File: config.mk
export PLATFORM = ihp-sg13g2
export DESIGN_NAME = inst_fetch
export DESIGN_NICKNAME = d
export VERILOG_FILES = /design/src/rtl/inst_fetch.sv
export SDC_FILE = /design/constraint.sdc
export NUM_CORES = 1
export LEC_CHECK = 0
export BUFFER_PORTS_ARGS = -buffer_cell sg13g2_buf_2
export CORE_ASPECT_RATIO = 2
export CORE_MARGIN = 18
export CORE_UTILIZATION = 55
export CTS_CLUSTER_DIAMETER = 40
export CTS_CLUSTER_SIZE = 7
export DETAILED_ROUTE_END_ITERATION = 8
export MAX_ROUTING_LAYER = Metal4
export PLACE_DENSITY = 0.75
export SLEW_MARGIN = 10
export SYNTH_ARGS = -nofsm -noshare
export SYNTH_HDL_FRONTEND = slang
export SYNTH_SLANG_ARGS = --single-unit
File: constraint.sdc
create_clock -name clk -period 1.4 [get_ports clk]
set_input_delay 0.28 -clock clk [delete_from_list [all_inputs] [get_ports clk]]
set_output_delay 0.28 -clock clk [all_outputs]
set_load 0.02 [all_outputs]
File: src/rtl/inst_fetch.sv
// Instruction fetch: owns the PC, issues word reads, buffers {addr,data} responses for decode.
// Latency: grant in N, rvalid in N+1 -> inst_valid_o in N+2. Requests stop once in-flight + buffered reaches FIFO_DEPTH.
// Optional INST_FETCH_MISALIGN_CHK_EN: a misaligned jump raises sticky misalign_o and halts fetch until reset.
module inst_fetch #(
    parameter logic [31:0] RESET_ADDR = 32'h0000_0000,
    parameter int unsigned FIFO_DEPTH = 2,
    parameter logic [31:0] NOP_INST   = 32'h0000_0013
) (
    input  logic        clk,
    input  logic        rst_n,
    input  logic        jump_flag_i,
    input  logic [31:0] jump_addr_i,
    output logic        ibus_req_o,
    output logic [31:0] ibus_addr_o,
    input  logic        ibus_gnt_i,
    input  logic        ibus_rvalid_i,
    input  logic [31:0] ibus_rdata_i,
    output logic        inst_valid_o,
    input  logic        inst_ready_i,
    output logic [31:0] inst_o,
    output logic [31:0] inst_addr_o
`ifdef INST_FETCH_MISALIGN_CHK_EN
    ,
    output logic        misalign_o
`endif
);
    localparam int unsigned PW = $clog2(FIFO_DEPTH);
    localparam int unsigned CW = PW + 1;

`ifdef INST_FETCH_MISALIGN_CHK_EN
    typedef enum logic [1:0] {S_RESET, S_RUN, S_FLUSH, S_HALT} state_t;
`else
    typedef enum logic [1:0] {S_RESET, S_RUN, S_FLUSH} state_t;
`endif

    state_t          state_q, state_d;
    logic [31:0]     pc_q, pc_d;
    logic [31:0]     resp_pc_q, resp_pc_d;
    logic [31:0]     last_addr_q, last_addr_d;
    logic [CW-1:0]   outstanding_q, outstanding_d;
    logic [CW-1:0]   discard_q, discard_d;
    logic [CW-1:0]   count_q, count_d;
    logic [PW-1:0]   wr_ptr_q, wr_ptr_d;
    logic [PW-1:0]   rd_ptr_q, rd_ptr_d;
    logic [31:0]     mem_addr_q [FIFO_DEPTH];
    logic [31:0]     mem_data_q [FIFO_DEPTH];

    logic            jump_taken;
    logic            fire;
    logic            push;
    logic            pop;
    logic            credit;
    logic [CW:0]     inflight;
    logic [31:0]     jump_target;

    assign jump_target  = jump_addr_i & 32'hFFFF_FFFC;
    assign inflight     = {1'b0, outstanding_q} + {1'b0, count_q};
    assign credit       = inflight < (CW+1)'(FIFO_DEPTH);
    assign ibus_req_o   = (state_q == S_RUN) && credit && !jump_flag_i;
    assign ibus_addr_o  = pc_q;
    assign fire         = ibus_req_o && ibus_gnt_i;
    assign jump_taken   = jump_flag_i && ((state_q == S_RUN) || (state_q == S_FLUSH));
    assign inst_valid_o = (count_q != '0);
    assign inst_o       = inst_valid_o ? mem_data_q[rd_ptr_q] : NOP_INST;
    assign inst_addr_o  = inst_valid_o ? mem_addr_q[rd_ptr_q] : last_addr_q;

`ifdef INST_FETCH_MISALIGN_CHK_EN
    logic misalign_q, misalign_d;
    assign misalign_o = misalign_q;
`endif

    always_comb begin
        state_d       = state_q;
        pc_d          = pc_q;
        resp_pc_d     = resp_pc_q;
        last_addr_d   = last_addr_q;
        discard_d     = discard_q;
        wr_ptr_d      = wr_ptr_q;
        rd_ptr_d      = rd_ptr_q;
        push          = 1'b0;
        pop           = inst_valid_o && inst_ready_i && !jump_flag_i;
`ifdef INST_FETCH_MISALIGN_CHK_EN
        misalign_d    = misalign_q;
`endif
        outstanding_d = outstanding_q + CW'(fire) - CW'(ibus_rvalid_i);

        if (fire) pc_d = pc_q + 32'd4;
        if (inst_valid_o) last_addr_d = mem_addr_q[rd_ptr_q];

        // A response arriving in a jump cycle belongs to the old stream and is dropped.
        if (ibus_rvalid_i && !jump_taken) begin
            if (discard_q != '0) begin
                discard_d = discard_q - CW'(1);
            end else begin
                push      = 1'b1;
                resp_pc_d = resp_pc_q + 32'd4;
            end
        end

        if (push) wr_ptr_d = wr_ptr_q + PW'(1);
        if (pop)  rd_ptr_d = rd_ptr_q + PW'(1);
        count_d = count_q + CW'(push) - CW'(pop);

        case (state_q)
            S_RESET: state_d = S_RUN;
            S_FLUSH: if (discard_d == '0) state_d = S_RUN;
            default: state_d = state_q;
        endcase

        if (jump_taken) begin
            pc_d      = jump_target;
            resp_pc_d = jump_target;
            count_d   = '0;
            wr_ptr_d  = '0;
            rd_ptr_d  = '0;
            discard_d = outstanding_q - CW'(ibus_rvalid_i);
            state_d   = (discard_d != '0) ? S_FLUSH : S_RUN;
`ifdef INST_FETCH_MISALIGN_CHK_EN
            if (jump_addr_i[1:0] != 2'b00) begin
                misalign_d = 1'b1;
                state_d    = S_HALT;
            end
`endif
        end
    end

    always_ff @(posedge clk or negedge rst_n) begin
        if (!rst_n) begin
            state_q       <= S_RESET;
            pc_q          <= RESET_ADDR;
            resp_pc_q     <= RESET_ADDR;
            last_addr_q   <= '0;
            outstanding_q <= '0;
            discard_q     <= '0;
            count_q       <= '0;
            wr_ptr_q      <= '0;
            rd_ptr_q      <= '0;
`ifdef INST_FETCH_MISALIGN_CHK_EN
            misalign_q    <= 1'b0;
`endif
        end else begin
            state_q       <= state_d;
            pc_q          <= pc_d;
            resp_pc_q     <= resp_pc_d;
            last_addr_q   <= last_addr_d;
            outstanding_q <= outstanding_d;
            discard_q     <= discard_d;
            count_q       <= count_d;
            wr_ptr_q      <= wr_ptr_d;
            rd_ptr_q      <= rd_ptr_d;
`ifdef INST_FETCH_MISALIGN_CHK_EN
            misalign_q    <= misalign_d;
`endif
        end
    end

    always_ff @(posedge clk) begin
        if (push) begin
            mem_addr_q[wr_ptr_q] <= resp_pc_q;
            mem_data_q[wr_ptr_q] <= ibus_rdata_i;
        end
    end

endmodule

==> flow_summary.toml, run 1 <==
[global_route]
grt_overflow = 0
grt_pass1_vias = 8820
grt_max_degree = 9
track_usage = 0.136
grt_pass1_wl_mm = 59.6
antenna_found_initial = 0

[floorplanning]
die_y_um = 304
rows = 70
die_x_um = 170
die-area_um2 = 51800
io_pins = 168
well_tap_count = 0
core_um2 = 35300
start_util = 0.561

[routing]
totalWireLength_mm = 38.6
drt_first_iter_violations = 413
vias_per_cell = 5.74
drt_first_pass_iters = 5
vias = 8787
ant_nets = 0
drc = 0
wire_per_inst_um = 25.3

[synth]
syn_area_per_cell_um2 = 19.1
synthTopCellsByArea = "dfrbpq_1 56%, mux2_1 12%, a21oi_1 4.1%, nand2_1 3.8%, o21ai_1 2.8%"
yosysWarnings = 1
yosysTopAreaCellShare = 0.559
synthesis.area_um2 = 19800
ys_seq_elements = 226
netlist_instances = 1037
synth_cell_type_count = 33
synthFlopType = "dfrbpq_1"
yosysTopAreaCell = "dfrbpq_1"
seq_area_frac_synth = 0.559

[worst_setup_path]
worstPathMaxFanout = 5
critical_path_class = "reg -> reg"
rr_startpoint = "rd_ptr_q"
ff2ff_path_depth = 15
crit_family = "buffers and inverters"
crit_chain = "buf_8, buf_1, buf_2, nor2b_2, a21oi_2, o21ai_1, buf_1, buf_1, buf_1, buf_1, buf_1, buf_1, buf_1, buf_1, buf_1"
cp-startpoint = "rd_ptr_q"
critPathRequiredTime_ps = 1580
end_kind = "flop"
slowest_stage = "dfrbpq_2"
endpoint = "last_addr_q[31]"
arrival_ps = 1690
max_stage_delay_ps = 220
critPathBufInv = 12
r2r-end = "last_addr_q[31]"
cp_common_cell = "buf_1"
cp-start-kind = "flop"
rrSetupSlack_ps = -110
path_depth = 15

[sta]
tightestPinTransition_ps = 267
fin_setup_tns_ps = -516
finalMaxSlewViolations = 0
worst_slack_ps = -106
finalSetupViolCount = 24
fin_skew_ps = 7.18
fmax_ghz = 0.664
rsz0062_at_grt = "yes"
period_needed_ps = 1510
relSlewSlack = 0.894
fin_crit_sh = 1.08
hold_violations = 0
fanout_violations = 0

[min_path]
hold_class = "in -> reg"

[clock_tree]
clock_sinks = 226
clock_latency_ps = 300
clockBufferDepth = 3
cts-root-buf = "buf_8"
clkTransAtPathRegs_ps = 20
htree_levels = 3
cts_tree = "done"
cts_made_buffers = 43
holdBufCountCts = 0

[layout]
layout_common_cells = "221 x dfrbpq_1, 190 x buf_2, 162 x buf_1, 126 x mux2_1, 124 x tiehi"
antenna_cells = 0
drive_above_1_share = 0.225
area_delta_synth_final_pct = 32.9
nNetsFinal = 1590
finalNonFillerCells = 1530
layout_commonest_cell = "dfrbpq_1"

[pwr]
ir_worst_vdd_v = 0.0135
power.leakage_uw = 0.792
powerDensity_nw_per_um2 = 1170

[placed_design]
hpwl_mm = 28.9
place_inst = 1410
io_buffers = 163
gp_congestion = 0.662

[run]
cap_violations = 0

[run_status]
violations = "setup timing"
status = "finished with violations"
logic make-up (layout without fill, tap and decap cells):
kind of cell,count (synthesis),after routing,share of synthesized area
AO/OA/AOI/OAI,160,160,0.0749
XOR/XNOR,37,37,0.0271
buffers and inverters,114,483,0.0494
flip-flops,226,226,0.559
multiplexers,126,126,0.116
other,2,126,0.000733
AND/OR/NAND/NOR,372,372,0.173
layout make-up:
cell class	count	area, um2
sequential	226	11100
fill	1445	9000
multi-input combinational	695	7900
timing repair buffer	408	4210
clock buffer	51	2070
tie	126	914
inverter	20	109
clock inverter	4	25.4
synth_stat cells, drive strengths merged (11+ instances only):
cell,count
buf,94
dfrbpq,226
nor4,11
nor2b,32
nor3,12
nand3,47
xnor2,24
xor2,13
nand2b,36
or4,18
nor2,35
and2,17
mux2,126
a21oi,91
nand2,104
o21ai,60
nand4,33
inv,20
registers in the layout (all words and copies together), names as in the netlist:
| name | cells |
|---|---|
| mem_data_q | 64 |
| state_q | 2 |
| count_q | 2 |
| resp_pc_q | 30 |
| discard_q | 2 |
| last_addr_q | 32 |
| mem_addr_q | 60 |
| rd_ptr_q | 1 |
| wr_ptr_q | 1 |
| outstanding_q | 2 |
| ibus_addr_o | 30 |
how the worst min path moves through the flow:
stage	from	endpoint	slack, ps	cells after the start
finish	ibus_rvalid_i	discard_q[1]	160	2
global route	ibus_rvalid_i	discard_q[0]	130	2
CTS	jump_addr_i[3]	resp_pc_q[3]	130	3
detailed placement	last_addr_q[0]	last_addr_q[0]	260	1
global placement	last_addr_q[0]	last_addr_q[0]	260	1
floorplan	outstanding_q[1]	outstanding_q[1]	290	1
where the power goes:
group / switching, uW / total [uW] / internal (uW)
combinational: 4890 / 9800 / 4910
sequential: 1170 / 14100 / 12900
clock: 2100 / 6820 / 4710
total: 8160 / 30700 / 22500
routing by layer:
layer   GRT usage  wire, um  up-vias
Metal1          -         -     4651
Metal2      0.267     22000     3890
Metal3      0.137     15000      246
Metal4    0.00368      1680        0
Metal5          -         0        -
through the flow:
stage	power, uW	util	hold slack, ps	area [um2]	worst slack, ps
4_1_cts	30300	0.733	132	25900	-72.9
3_5_place_dp	22600	0.652	265	23000	9.32
5_1_grt	32200	0.745	127	26300	-243
2_1_floorplan	19300	-	290	20700	52.6
6_report	30700	0.745	160	26300	-106
3_3_place_gp	22300	0.651	263	23000	43.9
repair_timing:
| item | in CTS | in global routing |
|---|---|---|
| setup buffers | 46 | 27 |
| gates resized for setup | 67 | 58 |
| pin swaps | 15 | 28 |
| setup endpoints to repair | 65 | 128 |
Power figures use the tool's default switching activity.
==> run 2, diff against run 1 <==
Settings changed: BUFFER_PORTS_ARGS -buffer_cell sg13g2_buf_2 to default, DONT_BUFFER_PORTS from default to 1, PLACE_DENSITY 0.75 to 0.7.
==> run 2 against run 1 <==
Effect of this change:
- highest routed layer unchanged
- die area did not move
- largest cell class unchanged
- the run still ends with setup timing unresolved
- total power down 0.78%
- count of clock-buffer cells in the layout unchanged
- setup slack improved by 60 ps
- sequential power barely moved
- combinational power fell by 2.7%
- final area shrank 2.9%
==> flow_summary.toml, run 2 (synthesized netlist as in run 1, its figures left out) <==
[run_status]
status = "finished with violations"
violations = "setup timing"

[layout]
nNetsFinal = 1406
reg.largest.list = "mem_data_q: 64 flops, mem_addr_q: 60 flops, last_addr_q: 32 flops"
layout_common_cells = "223 x dfrbpq_1, 128 x buf_1, 126 x mux2_1, 124 x tiehi, 98 x nand2_1"
largest_register = "mem_data_q"
layout_commonest_cell = "dfrbpq_1"
largest_reg_flops = 64
area_delta_synth_final_pct = 29.0
nFillCells = 1463
utilization = 0.723
drive_above_1_share = 0.179
regArea_um2 = 11100
multi_input_area_um2 = 8130
antenna_cells = 0

[sta]
holdWs_ps = 51.7
fmax_ghz = 0.692
relSlewSlack = 0.851
fanout_violations = 0
hold_violations = 0
rsz0062_at_grt = "yes"
tightestPinTransition_ps = 373
period_needed_ps = 1450
finalMaxSlewViolations = 0
finalSetupViolCount = 6
worst_slack_ps = -45.8
fin_crit_sh = 1.03
fin_skew_ps = 7.52

[placed_design]
io_buffers = 0
hpwl_mm = 26.7
gp_congestion = 0.640

[routing]
drc = 0
highest_layer = "Metal4"
wl_metal3_mm = 14.9
vias = 8021
wl_metal2_mm = 20.4
vias_per_cell = 5.95
totalWireLength_mm = 36.6
dr_wl_metal4_mm = 1.38
drt_first_pass_iters = 5
ant_nets = 0
wire_per_inst_um = 27.2
drt_first_iter_violations = 449

[clock_tree]
clockBufferDepth = 3
cts_made_buffers = 44
clock_latency_ps = 300
htree_levels = 3
holdBufCountCts = 0
clock_sinks = 226
clkTransAtPathRegs_ps = 20
cts-root-buf = "buf_8"
cts_tree = "done"

[worst_setup_path]
critical_path_class = "reg -> out"
cp-start-kind = "flop"
critPathRequiredTime_ps = 1120
ff2ff_path_depth = 15
arrival_ps = 1170
worstPathMaxFanout = 8
end_kind = "primary output"

[floorplanning]
die_y_um = 304
rows = 70
io_pins = 168
core_um2 = 35300
die_x_um = 170
start_util = 0.561
die-area_um2 = 51800
well_tap_count = 0

[pwr]
power.leakage_uw = 0.844
finalPower_uw = 30500
powerDensity_nw_per_um2 = 1190
ir_worst_vdd_v = 0.0409

[global_route]
track_usage = 0.128
grt_overflow = 0
grt_pass1_wl_mm = 55.9
grt_max_degree = 103
grt_pass1_vias = 8121
antenna_found_initial = 0

[min_path]
hold_depth = 1
hold_class = "in -> reg"

[run]
cap_violations = 0
## run 2: what timing repair did
| action | 4_1_cts | 5_1_grt |
|---|---|---|
| endpoints found under the hold margin | 0 | 0 |
| setup endpoints to repair | 65 | 136 |
| pin swaps | 22 | 61 |
| gates resized for setup | 90 | 100 |
| cloned | 0 | 0 |
| setup buffers | 22 | 20 |
## run 2: through the flow
stage                     setup slack [ps]  instance area, um2  setup TNS (ps)  cells
after floorplan                       52.6               20700               0   1161
after global placement                48.1               21600               0   1249
after detailed placement              27.8               21600               0   1249
after CTS                            -66.5               24500            -990   1327
after global routing                  -153               25500           -3980   1347
final                                -45.8               25500            -135   1347
## run 2: worst paths after layout
check                                 from               to  slack, ps
min in group asynchronous            rst_n  ibus_addr_o[28]         90
hold / removal               ibus_rvalid_i     discard_q[0]         50
max in group asynchronous            rst_n   ibus_addr_o[8]       1200
setup reg to reg                  rd_ptr_q  last_addr_q[23]        -10
setup / recovery                  rd_ptr_q  inst_addr_o[26]        -50
hold reg to reg            last_addr_q[27]  last_addr_q[27]        300
## run 2: report_power, final
part | total (uW) | switching [uW] | internal, uW
combinational | 9540 | 4800 | 4730
clock | 6900 | 2120 | 4780
sequential | 14000 | 1120 | 12900
## run 2: metal layers
layer   vias up  track usage
Metal2     3554        0.252
Metal4        0      0.00171
Metal3      206        0.131
Metal5        -            -
Metal1     4261            -
## run 2: critical path, cell delays in order (launching register included)
cell and delay, ps:
dfrbpq_2 240, buf_8 120, buf_1 70, nor2b_1 60, a21oi_1 50, o21ai_1 320
## run 2: final cells by class
| class | instances | share of cell area |
|---|---|---|
| clock buffers | 51 | 0.0821 |
| clock inverters | 6 | 0.00163 |
| flip-flops and latches | 226 | 0.434 |
| multi-input cells | 695 | 0.319 |
| repair buffers | 223 | 0.124 |
| tie cells | 126 | 0.0358 |
| inverters | 20 | 0.00448 |
==> run 3, diff against run 2 <==
--- a/config.mk
+++ b/config.mk
@@ -7,5 +7,4 @@
 export LEC_CHECK = 0
 export CORE_ASPECT_RATIO = 2
-export CORE_MARGIN = 18
 export CORE_UTILIZATION = 55
 export CTS_CLUSTER_DIAMETER = 40
==> constraint.sdc (replaced) <==
create_clock -name clk -period 1.5 [get_ports clk]
set_input_delay 0.075 -clock clk [delete_from_list [all_inputs] [get_ports clk]]
set_output_delay 0.075 -clock clk [all_outputs]
set_load 0.02 [all_outputs]
==> run 3 against run 2 <==
Effect of this change:
- the run ends with fanout limit unresolved
- clock power down 8.3%
- die area down 0.91%
- combinational power down 22%
- critical endpoint is now ibus_addr_o[25]
- critical path depth up 1
- first-iteration DRC count up 4.9%
- final cell count up 3.1%
- utilization down 2.0 points
- largest cell class unchanged
==> flow_summary.toml, run 3 (synthesized netlist as in run 1, its figures left out) <==
[run_status]
status = "finished with violations"
violations = "fanout limit"

[floorplanning]
core_um2 = 35300
rows = 70
well_tap_count = 0
die_y_um = 303
die-area_um2 = 51300
start_util = 0.561
die_x_um = 169
io_pins = 168

[layout]
layout_commonest_cell = "dfrbpq_1"
multi_input_area_um2 = 7740
utilization = 0.703
regArea_um2 = 11100
reg.largest.list = "mem_data_q: 64 flops, mem_addr_q: 60 flops, last_addr_q: 32 flops"
finalNonFillerCells = 1389
largest_reg_flops = 64
largest_register = "mem_data_q"
antenna_cells = 0
area_delta_synth_final_pct = 25.5
nFillCells = 1530
layout_common_cells = "225 x dfrbpq_1, 131 x buf_1, 126 x mux2_1, 124 x tiehi, 104 x nand2_1"
nNetsFinal = 1446
drive_above_1_share = 0.0907

[routing]
wl_metal2_mm = 21.0
wl_metal3_mm = 15.1
wire_per_inst_um = 26.9
vias_per_cell = 5.98
totalWireLength_mm = 37.4
dr_wl_metal4_mm = 1.29
ant_nets = 0
drt_first_pass_iters = 5
vias = 8310
drc = 0
drt_first_iter_violations = 471

[clock_tree]
cts_tree = "done"
cts-root-buf = "buf_8"
clkTransAtPathRegs_ps = 30
clock_sinks = 226
htree_levels = 3
clock_latency_ps = 300
clockBufferDepth = 3
cts_made_buffers = 43

[global_route]
grt_overflow = 0
antenna_found_initial = 0
grt_pass1_vias = 8449
track_usage = 0.133
grt_pass1_wl_mm = 57.7
grt_max_degree = 103

[placed_design]
hpwl_mm = 27.2
place_inst = 1261
io_buffers = 0
dpl_worst_slack_ps = 84.5
gp_congestion = 0.655

[sta]
relSlewSlack = 0.732
fanout_violations = 3
fin_skew_ps = 12.8
finalSetupViolCount = 0
tightestPinTransition_ps = 673
fmax_ghz = 0.705
worst_slack_ps = 82.4
fin_crit_sh = 0.945
rsz0062_at_grt = "yes"
finalMaxSlewViolations = 0
hold_violations = 0
period_needed_ps = 1420

[pwr]
power.leakage_uw = 0.857
ir_worst_vdd_v = 0.0127
powerDensity_nw_per_um2 = 1080

[worst_setup_path]
arrival_ps = 1590
critical_path_class = "reg -> reg"
worstPathMaxFanout = 7
cp-start-kind = "flop"
end_kind = "flop"
critPathRequiredTime_ps = 1680

[run]
cap_violations = 0

[min_path]
hold_class = "in -> reg"
run 3: changes by cell type in the layout (fill, tap and decap cells not counted), moves of 25 or more:
cell           delta
dlygate4sd3_1    +66
a21oi_1          +47
a21oi_2          -47
buf_8            -28
buf_2            +25
run 3: final cells by class:
cell class,count,share of cell area
Sequential cell,226,0.446
Multi-Input combinational cell,695,0.312
Timing Repair Buffer,264,0.117
Clock buffer,50,0.0826
Tie cell,126,0.0368
Inverter,20,0.00438
Clock inverter,8,0.00183
run 3: worst paths after layout:
kind | start | endpoint | slack, ps | cells after the start
setup reg to reg | ibus_addr_o[9] | ibus_addr_o[25] | 80 | 6
hold reg to reg | last_addr_q[23] | last_addr_q[23] | 290 | 2
setup / recovery | ibus_addr_o[9] | ibus_addr_o[25] | 80 | 6
min in group asynchronous | rst_n | ibus_addr_o[10] | 860 | 1
hold / removal | ibus_rvalid_i | outstanding_q[1] | 30 | 3
max in group asynchronous | rst_n | last_addr_q[2] | 310 | 3
run 3: layer usage:
layer	global-route usage	part of all wire	vias to the layer above
Metal1	-	-	4349
Metal2	0.262	0.56	3784
Metal3	0.134	0.40	177
Metal4	0.00303	0.034	0
Metal5	-	0	-
run 3: through the flow:
step	area, um2	setup TNS (ps)	total power (uW)	hold WS, ps
finish	24800	0	26900	34.0
global route	24800	-0.535	28200	21.3
CTS	24700	0	26900	-116
detailed placement	21500	0	20400	154
global placement	21500	0	20100	149
floorplan	20700	0	18000	172
run 3: repair_timing:
item                                    in CTS  in global routing
hold buffers                                65                  3
endpoints found under the hold margin      185                 57
resized for setup                            1                 17
pin swaps                                    1                  2
setup buffers                                2                  0
endpoints found under the setup margin      50                 36
run 3: power breakdown:
| part | total [uW] | switching (uW) | internal, uW |
|---|---|---|---|
| Combinational | 7470 | 4150 | 3320 |
| Clock | 6330 | 1970 | 4360 |
| Sequential | 13100 | 1070 | 12000 |
run 3: critical path, stage by stage, from the launching register on:
cell and delay (ps):
dfrbpq_1 210, and4_1 220, nand4_1 220, buf_1 180, nor4_1 240, xnor2_1 150
a21oi_1 80
